==> config.mk <==
export PLATFORM = asap7
export DESIGN_NAME = uart_tx_arbiter
export DESIGN_NICKNAME = d
export VERILOG_FILES = /design/src/rtl/uart_tx_arbiter.sv
export SDC_FILE = /design/constraint.sdc
export NUM_CORES = 1
export LEC_CHECK = 0
export BUFFER_PORTS_ARGS = -buffer_cell BUFx2_ASAP7_75t_R
export CAP_MARGIN = 10
export CORE_MARGIN = 3
export CORE_UTILIZATION = 48
export CORNER = TC
export CTS_BUF_LIST = BUFx2_ASAP7_75t_R
export CTS_CLUSTER_DIAMETER = 20
export CTS_CLUSTER_SIZE = 25
export DETAILED_ROUTE_END_ITERATION = 10
export PLACE_DENSITY = 0.8
export SKIP_CTS_REPAIR_TIMING = 1
export SLEW_MARGIN = 20
export SYNTH_ARGS = -nofsm -noshare
export SYNTH_HDL_FRONTEND = slang
export SYNTH_SLANG_ARGS = --single-unit
==> constraint.sdc <==
# times in ps, capacitances in fF
create_clock -name clk -period 240 [get_ports clk]
set_input_delay 12 -clock clk [delete_from_list [all_inputs] [get_ports clk]]
set_output_delay 12 -clock clk [all_outputs]
set_load 10 [all_outputs]
==> src/rtl/uart_tx_arbiter.sv <==
// uart_tx_arbiter: shares one 8N1 transmitter byte interface among NUM_REQ
// requesters. Round-robin grant, held for a burst until the holder marks its
// last byte, sends MAX_BURST bytes, or stays idle for IDLE_TIMEOUT cycles.
module uart_tx_arbiter #(
  parameter  int NUM_REQ      = 4,
  parameter  int MAX_BURST    = 16,
  parameter  int IDLE_TIMEOUT = 64,
  localparam int ID_W         = $clog2(NUM_REQ)
) (
  input  logic                 clk,
  input  logic                 rst_n,
  input  logic [NUM_REQ-1:0]   req_valid,
  input  logic [8*NUM_REQ-1:0] req_data,
  input  logic [NUM_REQ-1:0]   req_last,
  output logic [NUM_REQ-1:0]   req_ready,
  output logic                 tx_data_valid,
  output logic [7:0]           tx_data,
  input  logic                 tx_data_ready,
  output logic                 grant_valid,
  output logic [ID_W-1:0]      grant_id
);

  // Counter widths cover the terminal value; a disabled limit keeps a 1-bit stub.
  localparam int BCNT_W = (MAX_BURST    > 0) ? $clog2(MAX_BURST + 1)    : 1;
  localparam int ICNT_W = (IDLE_TIMEOUT > 0) ? $clog2(IDLE_TIMEOUT + 1) : 1;
  localparam logic [BCNT_W-1:0] BURST_LAST = BCNT_W'((MAX_BURST    > 0) ? MAX_BURST - 1    : 0);
  localparam logic [ICNT_W-1:0] IDLE_LAST  = ICNT_W'((IDLE_TIMEOUT > 0) ? IDLE_TIMEOUT - 1 : 0);

  typedef enum logic {IDLE, GRANTED} state_t;

  state_t                    state_q;
  logic [ID_W-1:0]           grant_id_q;
  logic [ID_W-1:0]           ptr_q;
  logic [BCNT_W-1:0]         byte_cnt_q;
  logic [ICNT_W-1:0]         idle_cnt_q;

  logic [NUM_REQ-1:0][7:0]   req_bytes;
  logic                      pick_found;
  logic [ID_W-1:0]           pick_id;
  logic [ID_W:0]             cand;
  logic                      hold_valid;
  logic                      xfer;
  logic                      release_now;
  logic [ID_W-1:0]           ptr_next;

  assign req_bytes   = req_data;
  assign grant_valid = (state_q == GRANTED);
  assign grant_id    = grant_id_q;

  // Holder's byte is passed straight through; nothing leaks out while idle.
  assign hold_valid    = grant_valid && req_valid[grant_id_q];
  assign tx_data_valid = hold_valid;
  assign tx_data       = hold_valid ? req_bytes[grant_id_q] : 8'h00;
  assign xfer          = hold_valid && tx_data_ready;

  for (genvar i = 0; i < NUM_REQ; i++) begin : g_ready
    assign req_ready[i] = grant_valid && (grant_id_q == ID_W'(i)) && tx_data_ready;
  end

  // Any release condition ends the burst; coincident conditions are one release.
  assign release_now = (xfer && req_last[grant_id_q])
                    || ((MAX_BURST != 0) && xfer && (byte_cnt_q == BURST_LAST))
                    || ((IDLE_TIMEOUT != 0) && grant_valid && !req_valid[grant_id_q]
                        && (idle_cnt_q == IDLE_LAST));

  assign ptr_next = (grant_id_q == ID_W'(NUM_REQ - 1)) ? '0 : grant_id_q + ID_W'(1);

  // Round-robin search: first valid requester at or after the pointer, with wrap.
  always_comb begin
    pick_found = 1'b0;
    pick_id    = '0;
    cand       = '0;
    for (int k = 0; k < NUM_REQ; k++) begin
      cand = {1'b0, ptr_q} + (ID_W+1)'(k);
      if (cand >= (ID_W+1)'(NUM_REQ)) cand = cand - (ID_W+1)'(NUM_REQ);
      if (!pick_found && req_valid[cand[ID_W-1:0]]) begin
        pick_found = 1'b1;
        pick_id    = cand[ID_W-1:0];
      end
    end
  end

  // Grant FSM with saturating burst and idle counters.
  always_ff @(posedge clk or negedge rst_n) begin
    if (!rst_n) begin
      state_q    <= IDLE;
      grant_id_q <= '0;
      ptr_q      <= '0;
      byte_cnt_q <= '0;
      idle_cnt_q <= '0;
    end else begin
      case (state_q)
        IDLE: begin
          if (pick_found) begin
            state_q    <= GRANTED;
            grant_id_q <= pick_id;
            byte_cnt_q <= '0;
            idle_cnt_q <= '0;
          end
        end
        GRANTED: begin
          if (xfer && (byte_cnt_q != '1)) byte_cnt_q <= byte_cnt_q + BCNT_W'(1);
          if (req_valid[grant_id_q])      idle_cnt_q <= '0;
          else if (idle_cnt_q != '1)      idle_cnt_q <= idle_cnt_q + ICNT_W'(1);
          if (release_now) begin
            state_q <= IDLE;
            ptr_q   <= ptr_next;
          end
        end
        default: state_q <= IDLE;
      endcase
    end
  end

endmodule

==> results of run 1 <==
## layout make-up
class / instances / area share
clock inverters: 1 / 0.00178
clock buffers: 3 / 0.00669
multi-input cells: 138 / 0.427
tie cells: 17 / 0.0227
well taps: 48 / 0.0428
inverters: 21 / 0.0285
flip-flops and latches: 17 / 0.197
repair buffers: 94 / 0.274
## cells in the final DEF (no fill, tap or decap), drive strengths merged
master and count:
NOR3 2, OR4 2, AND4 1, AO22 2
OR3 5, AND5 1, AO32 7, AND3 6
TIEHI 17, AO221 4, BUF 97, AOI22 2
OA211 11, OAI21 1, DFFASRHQN 17, XOR2 1
OR2 12, OA22 1, AND2 25, NAND2 7
NOR2 9, INV 22, AO21 29, OA21 9
OR5 1
## logic make-up (layout without fill, tap and decap cells)
kind of cell,after synthesis,in the layout
DFF,17,17
other,1,17
AOI/OAI and AO/OA,66,66
xor gates and xnor gates,1,1
buffers and inverters,29,119
and+or+nand+nor,71,71
## state kept, by name, indices dropped and copies added (netlist names)
name and cells:
ptr_q 2, grant_id 2, idle_cnt_q 7, grant_valid 1
byte_cnt_q 5
## metal layers
layer,track usage,share of wire
M2,0.0704,0.24
M7,0,0
M5,0.0269,0.073
M3,0.0752,0.43
M6,0,0
M4,0.0515,0.25
## where the power goes
group / internal [µW] / switching (µW)
Clock: 14.0 / 27.8
Combinational: 413 / 432
Sequential: 111 / 24.4
Total: 538 / 484
## per-stage QoR
step                std cells  cell area [µm²]
floorplan                 201             22.5
finish                    339             32.7
detailed placement        322             29.6
CTS                       326             29.9
global route              339             32.7
global placement          322             29.6
## cell usage after synthesis
master / instances
AOI22x1: 2
OA21x2: 9
NOR2x2: 1
OR2x2: 12
INVx1: 20
OR3x1: 5
AND3x1: 6
NAND2x1: 7
OAI21x1: 1
AND5x1: 1
BUFx3: 1
NOR2x1: 8
AO22x1: 2
OR4x1: 2
AND2x2: 25
AO32x1: 7
OR5x1: 1
TIEHIx1: 1
BUFx2: 6
OA22x2: 1
NOR3x1: 2
INVx2: 1
BUFx6f: 1
AO221x1: 4
DFFASRHQNx1: 17
OA211x2: 11
AND4x1: 1
AO21x1: 29
XOR2x2: 1
## worst max-delay path, delay by kind of cell, from the launching register on
kind                   cells  cell delay [ps]
AO/OA/AOI/OAI              2               58
buffers and inverters      3               79
flip-flops                 1               81
AND/OR/NAND/NOR            2               41
## worst max path at each step
stage | to | slack [ps] | depth (start not counted)
3_5_place_dp | ptr_q[1] | -37 | 6
4_1_cts | tx_data[3] | -87 | 6
5_1_grt | tx_data[3] | -87 | 7
2_1_floorplan | tx_data[0] | -35 | 6
6_report | tx_data[5] | -80 | 7
3_3_place_gp | ptr_q[0] | -33 | 6
==> results.py, run 1 <==
metrics = {
    "sta": {
        "skew_ps": 3.76,
        "period_minus_slack_ps": 320,
        "slew_headroom": 0.761,
        "tightest_slew_ps": 76.4,
        "hold_ws_ps": -2.52,
        "tns_ps": -1105,
        "setup_viol": 26,
        "rsz0062_at_grt": "yes",
        "finalCritPeriodShare": 1.33,
        "hold_violations": 6,
        "drv_slew": 0,
        "fmax_mhz": 3120,
        "fin_ws_ps": -80.3,
    },
    "final_layout": {
        "drive_above_1_share": 0.553,
        "fin_util": 0.754,
        "n_antenna_cell": 0,
        "multiInputGateArea_um2": 14.0,
        "fillers": 201,
        "seqCellArea_um2": 6.44,
        "area_growth_syn_to_layout_pct": 50.5,
        "fin_nets": 335,
    },
    "place": {
        "place_ws_ps": -36.7,
        "hpwl_um": 524,
        "gp_congestion": 0.522,
        "io_buffers": 58,
    },
    "routing": {
        "ant_nets": 0,
        "wire_per_inst_um": 1.94,
        "wirelength_um": 658,
        "wl_m3_um": 285,
        "num_vias": 2154,
        "m2Wirelength_um": 158,
        "drc": 0,
        "m4_length_um": 165,
        "drtIter0Drc": 115,
        "drt_pass1_iterations": 4,
        "via_per_inst": 6.35,
    },
    "floorplanning": {
        "die_h_um": 12.7,
        "io_pins": 59,
        "core_um2": 43.4,
        "die_w_um": 12.7,
        "fp-row-count": 24,
        "start_util": 0.501,
        "dieArea_um2": 162,
    },
    "grt": {
        "overflow": 0,
        "grt_pass1_vias": 1920,
        "grtUsageTotal": 0.0446,
        "grt_pass1_wl_um": 930,
        "grt_max_degree": 21,
    },
    "pwr": {
        "ir_worst_vdd_mv": 6.85,
        "power_density_nw_per_um2": 31200,
        "finalPower_uw": 1020,
        "p_leak_uw": 0.0290,
    },
    "setup_path": {
        "worst-endpoint-required_ps": 228,
        "critPathSlowestCell": "DFFASRHQNx1",
        "worstPathMaxFanout": 5,
        "critPathLaunch": "grant_id[0]",
        "rrSetupSlack_ps": -71,
        "cp_cell_sequence": "BUFx3 -> BUFx6f -> AND2x2 -> AO21x1 -> OR2x2 -> OA211x2 -> BUFx6f",
        "crit_top_cell": "BUFx6f",
        "max_stage_delay_ps": 81,
        "critPathKind": "flop to primary output",
        "end_kind": "primary output",
        "cp_data_arrival_time_ps": 308,
        "ff2ff_path_depth": 8,
        "r2r_end": "ptr_q[0]",
        "timing.rr.start": "grant_id[0]",
        "startpoint_type": "flop",
    },
    "logic_synthesis": {
        "syn_area_um2": 21.7,
        "avgSynthCellArea_um2": 0.117,
        "synthDistinctLibCells": 29,
        "synth_fa_ha_area_frac": 0,
        "synth-compound-area-share": 0.320,
        "syn_inst": 185,
        "synth_comb_area_leader": "compound AO/OA/AOI/OAI gates",
        "ys_seq_area_frac": 0.297,
        "synth_seq_cells": 17,
        "synthTopCellsByArea": "DFFASRHQNx1, AO21x1, AND2x2, OA211x2, OR2x2",
        "synth_simple_gate_area_share": 0.300,
        "yosysWarnings": 1,
        "synth_top_area_cell": "DFFASRHQNx1",
        "yosysTopAreaCellShare": 0.297,
        "synth_xor_area_frac": 0.00738,
    },
    "clock_network": {
        "cts_tree": "done",
        "cts.clk_slew.worst_paths_ps": 32,
        "cts_num_sinks": 17,
        "cts_buffer_depth": 2,
        "cts.htree.levels": 1,
        "clockRootBuffer": "BUFx2",
        "numCtsBuffers": 3,
        "clk_latency_ps": 45,
    },
    "status": {
        "outcome": "finished, violations left",
        "violations": "negative hold slack, negative setup slack",
    },
    "min_path": {
        "hold_path.class": "input pin to async pin",
    },
    "job": {
        "cap_violations": 0,
    },
}
No activity file was read; power rests on OpenSTA's default activity.
==> run 2, diff against run 1 <==
--- a/config.mk
+++ b/config.mk
@@ -5,7 +5,7 @@
 export SDC_FILE = /design/constraint.sdc
 export NUM_CORES = 1
 export LEC_CHECK = 0
-export BUFFER_PORTS_ARGS = -buffer_cell BUFx2_ASAP7_75t_R
+export BUFFER_PORTS_ARGS = -buffer_cell BUFx4_ASAP7_75t_R
 export CAP_MARGIN = 10
 export CORE_MARGIN = 3
 export CORE_UTILIZATION = 48
==> run 2 against run 1 <==
  * The run ends with negative setup slack unresolved
  * Critical path depth unchanged
  * Clock-buffer cell count is the same
  * Worst setup slack improved by 15 ps
  * Worst hold slack better by 6.6 ps
  * Cell count up 1.8%
  * Maximum frequency up 4.7%
  * Combinational power rose by 2%
  * Sequential cell count unchanged
  * Wire length up 3.5%
  * Die area unchanged
  * Register-to-register slack improved by 29 ps
  * Critical path type unchanged
==> results.py, run 2 (synthesis gave the netlist of run 1 again) <==
metrics = {
    "routing": {
        "wire_per_inst_um": 1.97,
        "ant_nets": 0,
        "drt_pass1_iterations": 3,
        "wirelength_um": 681,
        "drtIter0Drc": 61,
        "drc": 0,
        "num_vias": 2185,
        "via_per_inst": 6.33,
    },
    "final_layout": {
        "n_antenna_cell": 0,
        "seqCellArea_um2": 6.44,
        "fillers": 210,
        "multiInputGateArea_um2": 14.1,
        "drive_above_1_share": 0.569,
        "finalInstanceArea_um2": 34.5,
        "largest_reg_flops": 7,
        "fin_util": 0.794,
        "layout_common_cells": "BUFx4, BUFx3, AO21x1",
        "final_common_cell": "BUFx4",
        "fin_nets": 341,
        "regMostFlops": "idle_cnt_q",
        "area_growth_syn_to_layout_pct": 58.6,
        "biggestRegsByFlops": "idle_cnt_q x7, byte_cnt_q x5",
    },
    "floorplanning": {
        "die_w_um": 12.7,
        "core_um2": 43.4,
        "io_pins": 59,
        "dieArea_um2": 162,
        "die_h_um": 12.7,
        "start_util": 0.501,
        "fp-row-count": 24,
    },
    "grt": {
        "grt_pass1_wl_um": 972,
        "grt_max_degree": 19,
        "grt_pass1_vias": 2009,
        "grtUsageTotal": 0.0466,
        "overflow": 0,
    },
    "sta": {
        "hold_ws_ps": 4.04,
        "period_minus_slack_ps": 306,
        "finalCritPeriodShare": 1.27,
        "fin_ws_ps": -65.8,
        "slew_headroom": 0.756,
        "fmax_mhz": 3270,
        "tightest_slew_ps": 77.9,
        "drv_slew": 0,
        "hold_violations": 0,
        "rsz0062_at_grt": "yes",
        "setup_viol": 25,
        "skew_ps": 4.07,
    },
    "job": {
        "cap_violations": 0,
    },
    "setup_path": {
        "crit_top_cell": "BUFx6f",
        "path_buf_inv": 3,
        "max_stage_delay_ps": 70,
        "timing.rr.start": "grant_id[0]",
        "cp_data_arrival_time_ps": 294,
        "crit_family": "buffers and inverters",
        "worst-endpoint-required_ps": 228,
        "startpoint_type": "flop",
        "cp_cell_sequence": "BUFx6f -> BUFx12f -> AND2x2 -> AO21x1 -> OR2x2 -> OA211x2 -> BUFx6f",
        "end_kind": "primary output",
        "critPathLaunch": "grant_id[0]",
        "critPathSlowestCell": "DFFASRHQNx1",
        "worstPathMaxFanout": 14,
        "critPathKind": "flop to primary output",
    },
    "place": {
        "gp_congestion": 0.517,
        "place_ws_ps": -27.3,
        "post_dp_cell_area_um2": 31.5,
        "io_buffers": 58,
        "hpwl_um": 546,
    },
    "status": {
        "violations": "negative setup slack",
        "outcome": "finished, violations left",
    },
    "pwr": {
        "p_leak_uw": 0.0319,
        "power_density_nw_per_um2": 30000,
        "ir_worst_vdd_mv": 7.35,
    },
    "clock_network": {
        "numCtsBuffers": 3,
        "cts_num_sinks": 17,
        "cts_buffer_depth": 2,
        "clockRootBuffer": "BUFx2",
        "cts.htree.levels": 1,
        "clk_latency_ps": 47,
        "cts_tree": "done",
        "cts.clk_slew.worst_paths_ps": 34,
    },
    "min_path": {
        "hold_path.class": "input pin to async pin",
    },
}
-- run 2: changes by cell type in the layout (fill, tap and decap cells not counted) --
cell,previous run,this run
AO22x1,2,1
OR2x2,12,11
NAND2x2,0,1
OR2x6,0,1
BUFx6f,21,19
AO22x2,0,1
BUFx3,26,32
NOR2x2,1,2
BUFx4,0,45
AND2x4,3,0
AND2x2,22,25
NAND2x1,7,6
BUFx2,49,5
-- run 2: worst paths after layout --
check / end / slack (ps) / depth (start not counted)
max: tx_data[4] / -66 / 7
min: ptr_q[1] / 4 / 3
max reg2reg: byte_cnt_q[2] / -42 / 8
min reg2reg: idle_cnt_q[5] / 74 / 2
max in group asynchronous: idle_cnt_q[6] / 211 / 3
min in group clk: grant_id[0] / 15 / 4
-- run 2: tightest hold or removal path: cells and delay by family --
family | cells | cell delay, ps
buffers and inverters | 3 | 77
-- run 2: area by class of cell --
type	count	area share
multi-input cells	139	0.409
tie cells	17	0.0216
clock buffers	3	0.00635
clock inverters	1	0.00169
inverters	21	0.0271
flip-flops and latches	17	0.187
well taps	48	0.0406
repair buffers	99	0.307
-- run 2: layer usage --
| layer | wire length, µm | vias to the layer above | track usage | share of wire |
|---|---|---|---|---|
| M6 | 0 | 0 | 0 | 0 |
| M2 | 191 | 1149 | 0.0738 | 0.28 |
| M1 | - | 860 | - | - |
| M3 | 302 | 137 | 0.0808 | 0.44 |
| M5 | 43 | 0 | 0.0249 | 0.063 |
| M4 | 143 | 39 | 0.0539 | 0.21 |
| M7 | 0 | - | 0 | 0 |
-- run 2: per-stage QoR --
step,total power [µW],setup TNS [ps],std cells
after floorplan,669,-335,201
after global placement,867,-332,324
after detailed placement,868,-372,324
after CTS,910,-1014,328
after global routing,1070,-1168,345
final,1030,-951,345
-- run 2: power by group --
| group | leakage (µW) | total [µW] | switching, µW | internal (µW) |
|---|---|---|---|---|
| Sequential | 0.00284 | 131 | 20.7 | 111 |
| Combinational | 0.0288 | 860 | 435 | 425 |
| Clock | 0.000256 | 43.4 | 29.4 | 14.1 |
| Total | 0.0319 | 1030 | 485 | 550 |
==> run 3, diff against run 2 <==
--- a/config.mk
+++ b/config.mk
@@ -7,14 +7,16 @@
 export LEC_CHECK = 0
 export BUFFER_PORTS_ARGS = -buffer_cell BUFx4_ASAP7_75t_R
 export CAP_MARGIN = 10
+export CELL_PAD_IN_SITES_DETAIL_PLACEMENT = 1
+export CELL_PAD_IN_SITES_GLOBAL_PLACEMENT = 1
 export CORE_MARGIN = 3
-export CORE_UTILIZATION = 48
+export CORE_UTILIZATION = 36
 export CORNER = TC
 export CTS_BUF_LIST = BUFx2_ASAP7_75t_R
 export CTS_CLUSTER_DIAMETER = 20
 export CTS_CLUSTER_SIZE = 25
 export DETAILED_ROUTE_END_ITERATION = 10
-export PLACE_DENSITY = 0.8
+export PLACE_DENSITY_LB_ADDON = 0.1
 export SKIP_CTS_REPAIR_TIMING = 1
 export SLEW_MARGIN = 20
 export SYNTH_ARGS = -nofsm -noshare
==> run 3 against run 2 <==
  * The run still ends with negative setup slack unresolved
  * Die area increased by 17%
  * Total power grew 0.94%
  * Non-clock buffer count fell by 3
  * Sequential cell count did not move
  * Via count fell by 0.23%
  * Global-route usage is 0.087 points higher
==> results.py, run 3 (synthesis gave the netlist of run 1 again) <==
metrics = {
    "final_layout": {
        "area_growth_syn_to_layout_pct": 58.4,
        "layout_common_cells": "BUFx4, AO21x1, BUFx3",
        "biggestRegsByFlops": "idle_cnt_q x7, byte_cnt_q x5",
        "finalInstanceArea_um2": 34.4,
        "drive_above_1_share": 0.561,
        "final_common_cell": "BUFx4",
        "largest_reg_flops": 7,
        "regMostFlops": "idle_cnt_q",
        "fin_nets": 338,
        "n_antenna_cell": 0,
    },
    "pwr": {
        "finalPower_uw": 1040,
        "p_leak_uw": 0.0316,
        "power_density_nw_per_um2": 30400,
        "ir_worst_vdd_mv": 6.08,
    },
    "sta": {
        "tns_ps": -1078,
        "period_minus_slack_ps": 313,
        "setup_viol": 26,
        "fmax_mhz": 3190,
        "finalCritPeriodShare": 1.31,
        "tightest_slew_ps": 76.3,
        "skew_ps": 4.46,
        "rsz0062_at_grt": "yes",
        "slew_headroom": 0.762,
        "drv_slew": 0,
        "hold_ws_ps": 5.76,
        "fin_ws_ps": -73.4,
        "hold_violations": 0,
    },
    "min_path": {
        "hold_path.class": "input pin to async pin",
    },
    "floorplanning": {
        "io_pins": 59,
        "die_w_um": 13.8,
        "die_h_um": 13.8,
        "fp-row-count": 27,
        "start_util": 0.386,
        "core_um2": 56.3,
        "dieArea_um2": 190,
    },
    "clock_network": {
        "cts_num_sinks": 17,
        "cts_tree": "done",
        "cts_buffer_depth": 2,
        "numCtsBuffers": 3,
        "cts.clk_slew.worst_paths_ps": 32,
        "clk_latency_ps": 46,
        "cts.htree.levels": 1,
        "clockRootBuffer": "BUFx2",
    },
    "routing": {
        "num_vias": 2180,
        "wirelength_um": 799,
        "drtIter0Drc": 56,
        "drc": 0,
        "via_per_inst": 6.26,
        "ant_nets": 0,
        "drt_pass1_iterations": 3,
        "wire_per_inst_um": 2.30,
    },
    "setup_path": {
        "max_stage_delay_ps": 76,
        "timing.rr.start": "grant_id[0]",
        "startpoint_type": "flop",
        "worstPathMaxFanout": 5,
        "worst-endpoint-required_ps": 228,
        "crit_top_cell": "OA211x2",
        "cp_data_arrival_time_ps": 301,
        "r2r_end": "grant_valid",
        "path_buf_inv": 2,
        "end_kind": "primary output",
        "ff2ff_path_depth": 8,
        "critPathKind": "flop to primary output",
        "rrSetupSlack_ps": -49,
        "cp_cell_sequence": "BUFx3 -> NAND2x1 -> OA211x2 -> OR2x6 -> NOR2x2 -> OA211x2 -> BUFx6f",
        "crit_family": "flip-flops",
        "critPathSlowestCell": "DFFASRHQNx1",
    },
    "grt": {
        "overflow": 0,
        "grt_pass1_vias": 2152,
        "grt_pass1_wl_um": 1150,
        "grt_max_degree": 18,
        "grtUsageTotal": 0.0475,
    },
    "place": {
        "post_dp_cell_area_um2": 31.9,
        "io_buffers": 58,
        "hpwl_um": 645,
        "gp_congestion": 0.549,
    },
    "job": {
        "cap_violations": 0,
    },
    "status": {
        "outcome": "finished, violations left",
        "violations": "negative setup slack",
    },
}
run 3: how the worst max path moves through the flow:
stage | start | endpoint | cells after the start
2_1_floorplan | grant_id[0] | tx_data[0] | 6
3_5_place_dp | grant_id[0] | tx_data[5] | 7
6_report | grant_id[0] | tx_data[6] | 7
5_1_grt | grant_id[0] | tx_data[6] | 7
3_3_place_gp | grant_id[0] | tx_data[6] | 7
4_1_cts | grant_id[0] | tx_data[1] | 7
run 3: per-stage QoR:
| stage | cells | setup slack [ps] | util |
|---|---|---|---|
| floorplan | 201 | -35.0 | - |
| global route | 348 | -81.5 | 0.611 |
| global placement | 333 | -35.6 | 0.567 |
| detailed placement | 333 | -40.6 | 0.567 |
| finish | 348 | -73.4 | 0.611 |
| CTS | 337 | -97.9 | 0.573 |
run 3: report_power, final:
group	total [µW]	internal, µW	switching [µW]
clock	44.6	17.0	27.6
combinational	866	420	446
sequential	134	111	23.4
total	1040	547	497
run 3: layout make-up:
class | instances | area [µm²]
clock buffers | 4 | 0.292
repair buffers | 96 | 10.3
well taps | 54 | 1.57
flip-flops and latches | 17 | 6.44
tie cells | 17 | 0.744
multi-input cells | 139 | 14.1
fillers | 458 | 21.9
inverters | 21 | 0.948
run 3: worst register-to-register path: stages (launching register included):
cell	delay [ps]
DFFASRHQNx1	74
BUFx3	29
INVx2	11
BUFx6f	20
BUFx3	19
OA211x2	30
AO221x1	40
AOI22x1	25
OA21x2	26
run 3: metal layers:
metal  vias up  wire length, µm  track usage
M1         854                -            -
M2        1163              238       0.0786
M3         135              356       0.0825
M4          28              171       0.0558
M5           0               33       0.0200
M6           0                0            0
M7           -                0            0
